File: src/rtl/swap_restore_engine.sv
// Restores a swapped register pair with a three-step XOR exchange and hands the
// restored pair downstream over valid/ready, counting every delivered pair.
//
// state | meaning
// IDLE  | waiting for a pair, in_ready high
// X1    | a <= a ^ b
// X2    | b <= a ^ b
// X3    | a <= a ^ b, restored pair registered onto the outputs
// HOLD  | restored pair presented, waiting for out_ready
module swap_restore_engine #(
    parameter int N     = 8,
    parameter int CNT_W = 16
) (
    input  logic             clk,
    input  logic             reset_n,
    input  logic             in_valid,
    output logic             in_ready,
    input  logic [N-1:0]     reg1,
    input  logic [N-1:0]     reg2,
    output logic             out_valid,
    input  logic             out_ready,
    output logic [N-1:0]     reg1_o,
    output logic [N-1:0]     reg2_o,
    output logic             busy,
    output logic [CNT_W-1:0] pair_cnt
);

    typedef enum logic [2:0] {
        IDLE = 3'd0,
        X1   = 3'd1,
        X2   = 3'd2,
        X3   = 3'd3,
        HOLD = 3'd4
    } state_t;

    state_t         state;
    logic [N-1:0]   a;
    logic [N-1:0]   b;

    // HOLD frees up on the same edge the downstream takes the pair, allowing back-to-back loads.
    assign in_ready = (state == IDLE) || ((state == HOLD) && out_ready);
    assign busy     = (state != IDLE);

    always_ff @(posedge clk or negedge reset_n) begin
        if (!reset_n) begin
            state     <= IDLE;
            a         <= '0;
            b         <= '0;
            reg1_o    <= '0;
            reg2_o    <= '0;
            out_valid <= 1'b0;
            pair_cnt  <= '0;
        end else begin
            case (state)
                IDLE: begin
                    if (in_valid) begin
                        a     <= reg1;
                        b     <= reg2;
                        state <= X1;
                    end
                end
                X1: begin
                    a     <= a ^ b;
                    state <= X2;
                end
                X2: begin
                    b     <= a ^ b;
                    state <= X3;
                end
                X3: begin
                    a         <= a ^ b;
                    reg1_o    <= a ^ b;
                    reg2_o    <= b;
                    out_valid <= 1'b1;
                    state     <= HOLD;
                end
                HOLD: begin
                    if (out_ready) begin
                        pair_cnt  <= pair_cnt + CNT_W'(1);
                        out_valid <= 1'b0;
                        if (in_valid) begin
                            a     <= reg1;
                            b     <= reg2;
                            state <= X1;
                        end else begin
                            state <= IDLE;
                        end
                    end
                end
                default: state <= IDLE;
            endcase
        end
    end

endmodule
File: config.mk
export PLATFORM = ihp-sg13g2
export DESIGN_NAME = swap_restore_engine
export DESIGN_NICKNAME = d
export VERILOG_FILES = /design/src/rtl/swap_restore_engine.sv
export SDC_FILE = /design/constraint.sdc
export NUM_CORES = 1
export LEC_CHECK = 0
export ABC_AREA = 1
export BUFFER_PORTS_ARGS = -buffer_cell sg13g2_buf_4
export CORE_UTILIZATION = 54
export CTS_CLUSTER_SIZE = 7
export DETAILED_ROUTE_END_ITERATION = 12
export PLACE_DENSITY = 0.8
export SETUP_SLACK_MARGIN = 0.4
export SYNTH_ARGS = -nofsm -noshare
export SYNTH_HDL_FRONTEND = slang
export SYNTH_SLANG_ARGS = --single-unit
File: constraint.sdc
create_clock -name clk -period 2.05 [get_ports clk]
set_input_delay 0.41 -clock clk [delete_from_list [all_inputs] [get_ports clk]]
set_output_delay 0.41 -clock clk [all_outputs]
set_load 0.03 [all_outputs]
==> flow_summary.toml, run 1 <==
[run_status]
status = "completed"

[power]
powerDensity_nw_per_um2 = 700
leakage_nw = 164
vdd_drop_max_v = 0.00465

[critical_path]
cp.arrival_ps = 1640
crit_fanout = 4
critPathTopFamily = "simple AND/OR/NAND/NOR gates"
crit_path_start_kind = "flip-flop"
timing.rr.start = "state[1]"
crit_type = "flip-flop to flip-flop"
worstPathRequired_ps = 2160
crit_buf_inv = 1
crit_chain = "nor2_2 -> nand3_1 -> nor3_2 -> nand4_1 -> buf_2 -> nor3_2 -> nand3_1 -> nor2_2 -> nand2_1 -> nand2_1 -> nand2_1"
crit_start = "state[1]"
crit_slowest_cell = "dfrbpq_1"
cpPeakStageDelay_ps = 220
crit_top_cell = "nand2_1"
cp-end-kind = "flip-flop"

[worst_hold_path]
hp-class = "flip-flop to flip-flop"
hp-start = "pair_cnt[8]"

[detailed_routing]
wl_per_cell_um = 23.5
drtPass1Iterations = 4
drt-total-wl_um = 7290
ant_nets = 0
num_vias = 1757
drc = 0
drt-initial-drc-count = 82
routed_via_density = 5.67

[clock_network]
cts-htree-levels = 3
cts_tree = "done"
clock_path_buffers = 2
root_buffer = "buf_4"
clkLatencyLatePin_ps = 230
clk_pin_slew_worst_paths_ps = 50
ctsHoldBuffers = 0
clock-sinks = 52
cts_buffers = 9

[timing]
tightest_slew_ps = 249
period_minus_slack_ps = 1530
period_share_pct = 74.4
slew_violations = 0
skew_ps = 4.90
relSlewSlack_pct = 90.1
setup_viol = 0
rsz0062_at_grt = "no"
hold_viol_final = 0
tns_ps = 0
clock.fmax_mhz = 655
drv_fanout = 0

[global_route]
grt_max_degree = 9
grt_antenna_before_repair = 0
grt-ovfl-total = 0
grt_pass1_wl_um = 11400
grt_usage_pct = 6.69
grt_pass1_vias = 1809

[cells_and_area]
syn_to_final_growth_pct = 26.0
fillCellCount = 333
seq_area_sq_um = 2550
fin_nets = 328
utilization_pct = 72.3
multi_input_area_sq_um = 1500
antenna_cells = 0
drive_above_1_share_pct = 21.9

[logic_synthesis]
muxShareOfSynthArea_pct = 5.63
synth_cell_types = 19
synth_area_leaders = "dfrbpq_1, a21oi_1, mux2_1"
synth_top_cell_area_share_pct = 60.8
synth_top_cell_by_area = "dfrbpq_1"
syn_area_per_cell_sq_um = 18.9
post-synth-top-count-cell = "dfrbpq_1"
synth_nets = 242
synthSimpleGateAreaFrac_pct = 14.3
synth_seq_cells = 52
yosysSeqAreaShare_pct = 60.8
ys.flop_type = "dfrbpq_1"
synth_xor_area_share_pct = 6.23
synthCells = 222
synth_comb_area_leader = "simple AND/OR/NAND/NOR gates"
ys_warn_count = 1
netlist_top_cells_count = "dfrbpq_1, a21oi_1, nor2_1, nor2b_1, inv_1"
synth_compound_area_share_pct = 9.61
netlist_area_sq_um = 4190

[placed_design]
hpwl_um = 5640
place.gp.congestion = 0.521
port-buffer-count = 54

[floorplan]
n_tap_cell = 0
dieArea_sq_um = 15200
die_h_um = 123
start_util_pct = 57.4
die_width_um = 123
ios = 55
rows = 22
core_area_sq_um = 7300

[job]
max_cap_viol_count = 0
## power by group
group	internal (mW)	total [mW]	switching (mW)
Sequential	1.90	2.07	0.173
Combinational	0.558	1.25	0.694
Clock	0.168	0.377	0.209
Total	2.62	3.70	1.08
## per-stage QoR
| step | hold slack (ps) | area [sq um] | power (mW) | std cells | setup WS [ps] |
|---|---|---|---|---|---|
| after floorplan | 285 | 4190 | 2.85 | 222 | 414 |
| after global placement | 286 | 5080 | 3.32 | 290 | 373 |
| after detailed placement | 286 | 5080 | 3.36 | 290 | 258 |
| after CTS | 301 | 5240 | 3.73 | 304 | 457 |
| after global routing | 311 | 5280 | 3.90 | 310 | 386 |
| final | 295 | 5280 | 3.70 | 310 | 524 |
## flip-flops by register name, summed over array words and instances (netlist names)
name and flops:
reg1_o 8, state 3, reg2_o 8, b 8, pair_cnt 16, out_valid 1
a 8
## what timing repair did
action | in CTS | in global routing
pin swaps | 1 | 4
endpoints found under the setup margin | 2 | 4
setup buffers | 1 | 6
resized for setup | 0 | 0
## final timing paths
check,depth (start not counted),endpoint,slack (ps)
max,11,pair_cnt[14],520
min,1,pair_cnt[8],300
max reg2reg,11,pair_cnt[14],520
min reg2reg,1,pair_cnt[8],300
max in group asynchronous,3,pair_cnt[4],1140
min in group asynchronous,1,a[7],390
## per-layer routing
| layer | routed length, um | vias up | GRT usage (%) |
|---|---|---|---|
| Metal4 | 147 | 0 | 0 |
| Metal1 | - | 950 | - |
| Metal5 | 0 | - | 0 |
| Metal3 | 3420 | 29 | 10.9 |
| Metal2 | 3720 | 778 | 16.6 |
## layout make-up
class	count	share of cell area [%]
clock buffers	9	2.47
clock inverters	4	0.412
inverters	19	1.96
multi-input cells	145	28.4
flip-flops and latches	52	48.2
repair buffers	81	18.6
## cell usage in the layout, fill, tap and decap left out, drive strengths merged
cell type	netlist	layout
xnor2	6	6
or2	1	1
buf	6	90
o21ai	5	5
mux2	13	13
nor2	24	24
xor2	12	12
inv	19	23
dfrbpq	52	52
nand3	3	3
nand4	2	2
nand2	11	11
nor2b	22	22
nor4	1	1
a21oi	38	38
nor3	6	6
a21o	1	1
## cell families after synthesis
logic type | after synthesis
muxes | 13
xor gates and xnor gates | 18
buffers and inverters | 25
DFF | 52
AOI/OAI and AO/OA | 44
and+or+nand+nor | 70
Power figures use the tool's default switching activity.
==> run 2: changes to the inputs <==
--- a/config.mk
+++ b/config.mk
@@ -5,12 +5,12 @@
 export SDC_FILE = /design/constraint.sdc
 export NUM_CORES = 1
 export LEC_CHECK = 0
-export ABC_AREA = 1
+export ABC_AREA = 0
 export BUFFER_PORTS_ARGS = -buffer_cell sg13g2_buf_4
-export CORE_UTILIZATION = 54
+export CORE_UTILIZATION = 50
 export CTS_CLUSTER_SIZE = 7
 export DETAILED_ROUTE_END_ITERATION = 12
-export PLACE_DENSITY = 0.8
+export PLACE_DENSITY = 0.77
 export SETUP_SLACK_MARGIN = 0.4
 export SYNTH_ARGS = -nofsm -noshare
 export SYNTH_HDL_FRONTEND = slang
==> constraint.sdc (replaced) <==
create_clock -name clk -period 1.3 [get_ports clk]
set_input_delay 0.26 -clock clk [delete_from_list [all_inputs] [get_ports clk]]
set_output_delay 0.26 -clock clk [all_outputs]
set_load 0.03 [all_outputs]
==> run 2 against run 1 <==
Effect of this change: routed wire length rose by 21%; clock power is 68% higher; power grew 84%; synthesized cell count grew 19%; global-route usage increased by 0.47 points; final area grew 16%; sequential power is 61% higher; clock skew up 0.59 ps; final cell count increased by 22%; via count up 21%; combinational power grew 130%; sequential share of layout area down 6.4 points.
==> flow_summary.toml, run 2 <==
[timing]
drv_fanout = 0
setup_viol = 0
period_minus_slack_ps = 1110
slew_violations = 0
clock.fmax_mhz = 900
rsz0062_at_grt = "yes"
tns_ps = 0
relSlewSlack_pct = 90.4
setup_ws_ps = 189
tightest_slew_ps = 241
period_share_pct = 85.5
skew_ps = 5.49
hold_viol_final = 0

[critical_path]
path_depth = 6
crit_fanout = 8
r2r_end = "pair_cnt[5]"
worstPathRequired_ps = 1410
timing.reg2reg.setup_slack_ps = 190
crit_top_cell = "buf_1"
crit_type = "flip-flop to flip-flop"
cp-end-kind = "flip-flop"
timing.rr.start = "state[1]"
cp.arrival_ps = 1220
crit_path_start_kind = "flip-flop"
crit_start = "state[1]"
critPathTopFamily = "simple AND/OR/NAND/NOR gates"
crit_path_end = "pair_cnt[5]"
crit_chain = "nand3b_1 -> nor4_2 -> buf_4 -> buf_1 -> buf_1 -> xor2_1"
worst_r2r_path_depth = 6
crit_buf_inv = 3
crit_slowest_cell = "nor4_2"
cpPeakStageDelay_ps = 220

[clock_network]
cts-htree-levels = 3
root_buffer = "buf_4"
clock_path_buffers = 2
clk_pin_slew_worst_paths_ps = 50
clock-sinks = 52
cts_buffers = 9
cts_tree = "done"
clkLatencyLatePin_ps = 230

[detailed_routing]
ant_nets = 0
routed_via_density = 5.60
drtPass1Iterations = 4
num_vias = 2118
drt-initial-drc-count = 148
drc = 0
drt-total-wl_um = 8860
wl_per_cell_um = 23.4

[job]
max_cap_viol_count = 0

[logic_synthesis]
netlist_area_sq_um = 4580
ys_warn_count = 1
yosysSeqAreaShare_pct = 55.6
synth_top_cell_area_share_pct = 55.6
synth_nets = 284
synth_top_cell_by_area = "dfrbpq_1"
ys.flop_type = "dfrbpq_1"
synthCells = 264
post-synth-top-count-cell = "dfrbpq_1"
syn_area_per_cell_sq_um = 17.4
synth_cell_types = 23
netlist_top_cells_count = "dfrbpq_1, o21ai_1, nand2_1, inv_1, xnor2_1"
synth_seq_cells = 52
synth_area_leaders = "dfrbpq_1, o21ai_1, xnor2_1"

[global_route]
grt_pass1_vias = 2219
grt_max_degree = 9
grt_pass1_wl_um = 13800
grt_usage_pct = 7.16
grt-ovfl-total = 0
grt_antenna_before_repair = 0

[cells_and_area]
fin_nets = 393
final_common_cell = "buf_4"
layout.cells.most_common_list = "buf_4, o21ai_1, dfrbpq_1"
drive_above_1_share_pct = 30.7
fillCellCount = 381
regMostFlops = "pair_cnt"
antenna_cells = 0
largest_reg_flops = 16
syn_to_final_growth_pct = 34.0

[floorplan]
rows = 24
die_h_um = 131
die_width_um = 131
start_util_pct = 53.1
core_area_sq_um = 8620
n_tap_cell = 0
dieArea_sq_um = 17100
ios = 55

[placed_design]
place_ws_ps = 75.6
port-buffer-count = 54
hpwl_um = 6360
place.gp.congestion = 0.486

[run_status]
status = "completed"

[power]
vdd_drop_max_v = 0.0128
leakage_nw = 206
powerDensity_nw_per_um2 = 1110

[worst_hold_path]
hp-class = "input port to async pin"
==> run 2: changes by cell type after synthesis, sizes merged, moves of 18 or more <==
cell / previous run / this run
a21oi: 38 / 0
nand2: 11 / 34
nor2: 24 / 6
o21ai: 5 / 42
nor2b: 22 / 1
a22oi: 0 / 18
==> run 2: cells by family after synthesis <==
family          Yosys count  synth area share [%]
mux                       8                  3.17
simple gates             71                  13.3
flops                    52                  55.6
xor+xnor                 25                  7.92
buf+inv                  47                  7.05
compound gates           61                  12.9
==> run 2: area by class of cell <==
type                    instances  area (sq um)  area share (%)
flip-flops and latches         52          2570            41.8
multi-input cells             165          1760            28.7
repair buffers                113          1440            23.5
inverters                      32           192            3.13
clock buffers                  12           152            2.48
clock inverters                 4          21.8           0.355
==> run 2: worst min-delay path by stage <==
stage | from | to | slack (ps) | cells after the start
after floorplan | a[5] | a[5] | 290 | 2
after global placement | pair_cnt[1] | pair_cnt[1] | 270 | 1
after detailed placement | pair_cnt[0] | pair_cnt[0] | 280 | 1
after CTS | reset_n | b[3] | 230 | 1
after global routing | reset_n | b[3] | 210 | 1
final | reset_n | b[3] | 240 | 1
==> run 2: stage by stage <==
stage               instance area, sq um  utilization, %  power [mW]  hold WS (ps)  instances
finish                              6140            71.2        6.80           235        378
global route                        6140            71.2        7.20           207        378
CTS                                 5940            68.9        6.58           227        372
detailed placement                  5470            63.4        5.62           275        333
global placement                    5470            63.4        5.55           272        333
floorplan                           4650               -        4.92           293        264
==> run 2: power by group <==
part           internal, mW  switching (mW)
registers              3.00           0.333
clock network         0.290           0.342
logic                  1.42            1.42
==> run 2: what timing repair did <==
action | 4_1_cts | 5_1_grt
setup buffers | 23 | 6
hold endpoints to repair | 0 | 0
resized for setup | 26 | 29
pin swaps | 17 | 10
gates cloned | 0 | 0
endpoints found under the setup margin | 48 | 59
hold buffers | 0 | 0
==> run 2: metal layers <==
| metal | global-route usage [%] | wire length (um) | part of all wire (%) | up-vias |
|---|---|---|---|---|
| Metal1 | - | - | - | 1137 |
| Metal5 | 0 | 0 | 0 | - |
| Metal3 | 10.3 | 3570 | 40 | 43 |
| Metal4 | 0.409 | 258 | 2.9 | 0 |
| Metal2 | 19.1 | 5030 | 57 | 938 |
==> run 2: worst reg2reg max path, stage delays in order, from the launching register on <==
cell,delay [ps]
dfrbpq_2,210
nand3b_1,160
nor4_2,220
buf_4,170
buf_1,80
buf_1,70
xor2_1,90
==> run 3: changes to the inputs <==
--- a/config.mk
+++ b/config.mk
@@ -11,7 +11,9 @@
 export CTS_CLUSTER_SIZE = 7
 export DETAILED_ROUTE_END_ITERATION = 12
 export PLACE_DENSITY = 0.77
+export RECOVER_POWER = 100
 export SETUP_SLACK_MARGIN = 0.4
+export SKIP_CTS_REPAIR_TIMING = 1
 export SYNTH_ARGS = -nofsm -noshare
 export SYNTH_HDL_FRONTEND = slang
 export SYNTH_SLANG_ARGS = --single-unit
==> constraint.sdc (replaced) <==
create_clock -name clk -period 0.96 [get_ports clk]
set_input_delay 0.192 -clock clk [delete_from_list [all_inputs] [get_ports clk]]
set_output_delay 0.192 -clock clk [all_outputs]
set_load 0.03 [all_outputs]
==> run 3 against run 2 <==
Effect of this change: the run now ends with setup timing unresolved; core utilization grew 11 points; worst setup slack lost 270 ps; critical path depth shrank 1; count of clock-buffer cells in the layout is the same; clock power grew 40%; worst hold slack lost 40 ps; global-route usage shrank 0.19 points; die area is the same; final area grew 15%; maximum frequency grew 6.6%; sequential cell count is the same; final cell count grew 8.5%; largest power group is now combinational logic.
==> flow_summary.toml, run 3 (synthesized netlist as in run 2, its figures left out) <==
[critical_path]
crit_path_start_kind = "flip-flop"
crit_type = "flip-flop to flip-flop"
cp-end-kind = "flip-flop"
crit_fanout = 8
worstPathRequired_ps = 1070
cp.arrival_ps = 1150

[clock_network]
clock_path_buffers = 2
cts-htree-levels = 3
clk_pin_slew_worst_paths_ps = 50
clkLatencyLatePin_ps = 230
clock-sinks = 52
cts_buffers = 9
root_buffer = "buf_4"
cts_tree = "done"

[detailed_routing]
drt-total-wl_um = 9820
wl_per_cell_um = 23.9
drt-initial-drc-count = 173
num_vias = 2361
ant_nets = 0
drtPass1Iterations = 4
drc = 0
routed_via_density = 5.76

[global_route]
grt_pass1_vias = 2251
grt_usage_pct = 6.97
grt_pass1_wl_um = 13600
grt_antenna_before_repair = 0
grt_max_degree = 9
grt-ovfl-total = 0

[cells_and_area]
seq_area_sq_um = 2600
multi_input_area_sq_um = 1770
drive_above_1_share_pct = 36.3
antenna_cells = 0
layout.cells.most_common_list = "buf_1, buf_8, o21ai_1"
final_area_sq_um = 7050
fillCellCount = 301
largest_reg_flops = 16
final_common_cell = "buf_1"
regMostFlops = "pair_cnt"
syn_to_final_growth_pct = 53.8
fin_nets = 425

[power]
powerDensity_nw_per_um2 = 1460
leakage_nw = 183
vdd_drop_max_v = 0.0203

[worst_hold_path]
hp-class = "input port to flip-flop"

[floorplan]
dieArea_sq_um = 17100
core_area_sq_um = 8620
die_h_um = 131
start_util_pct = 53.1
ios = 55
rows = 24
n_tap_cell = 0
die_width_um = 131

[timing]
setup_ws_ps = -82.7
clock.fmax_mhz = 959
slew_violations = 0
rsz0062_at_grt = "yes"
period_share_pct = 109
tns_ps = -975
tightest_slew_ps = 256
period_minus_slack_ps = 1040
drv_fanout = 0
skew_ps = 6.66
relSlewSlack_pct = 89.8
setup_viol = 27
hold_viol_final = 0

[placed_design]
port-buffer-count = 54
place_area_sq_um = 5810
place.gp.congestion = 0.480
place_ws_ps = -98.2
hpwl_um = 6540

[run_status]
violations = "setup timing"
status = "finished, violations left"

[job]
max_cap_viol_count = 0
run 3: cell count changes in the layout (fill, tap and decap cells not counted), moves of 5 or more:
cell / before / now
nand2_1: 29 / 24
dfrbpq_1: 41 / 24
buf_1: 35 / 57
buf_4: 66 / 35
nand2_2: 5 / 10
dfrbpq_2: 11 / 28
buf_8: 9 / 43
buf_16: 1 / 9
run 3: final cells by class:
cell class	count	area share, %
Timing Repair Buffer	145	32.8
Sequential cell	52	36.9
Clock buffer	12	2.16
Inverter	32	2.68
Multi-Input combinational cell	165	25.2
Clock inverter	4	0.309
run 3: metrics by stage:
step	instances	hold WS [ps]	total power, mW	util [%]
final	410	195	10.3	81.7
after global placement	360	274	7.88	67.4
after global routing	410	188	10.8	81.7
after floorplan	264	289	6.81	-
after detailed placement	360	280	7.99	67.4
after CTS	376	166	8.87	69.4
run 3: path summary, 6_finish.rpt:
| check | end | slack (ps) | cells after the start | startpoint |
|---|---|---|---|---|
| min | a[3] | 200 | 3 | reg1[3] |
| min in group asynchronous | reg2_o[5] | 270 | 1 | reset_n |
| max in group asynchronous | pair_cnt[6] | 120 | 3 | reset_n |
| max reg2reg | pair_cnt[15] | -80 | 5 | state[1] |
| max | pair_cnt[15] | -80 | 5 | state[1] |
| min reg2reg | reg2_o[1] | 300 | 2 | reg2_o[1] |
run 3: where the power goes:
part	switching (mW)	internal [mW]
Combinational	2.13	2.72
Sequential	0.454	4.11
Clock	0.490	0.394
Total	3.08	7.22
run 3: layer usage:
| layer | GRT usage, % | vias to the layer above | routed length, um |
|---|---|---|---|
| Metal3 | 10.7 | 96 | 3800 |
| Metal4 | 0.327 | 2 | 533 |
| Metal1 | - | 1199 | - |
| Metal5 | 0 | - | 0 |
| Metal2 | 17.8 | 1064 | 5490 |
run 3: worst max-delay path, cell delays in order, from the launching register on:
cell and delay, ps:
dfrbpq_2 210, nand3b_1 150, nor4_2 160, buf_4 150
nand4_1 120, xnor2_1 130
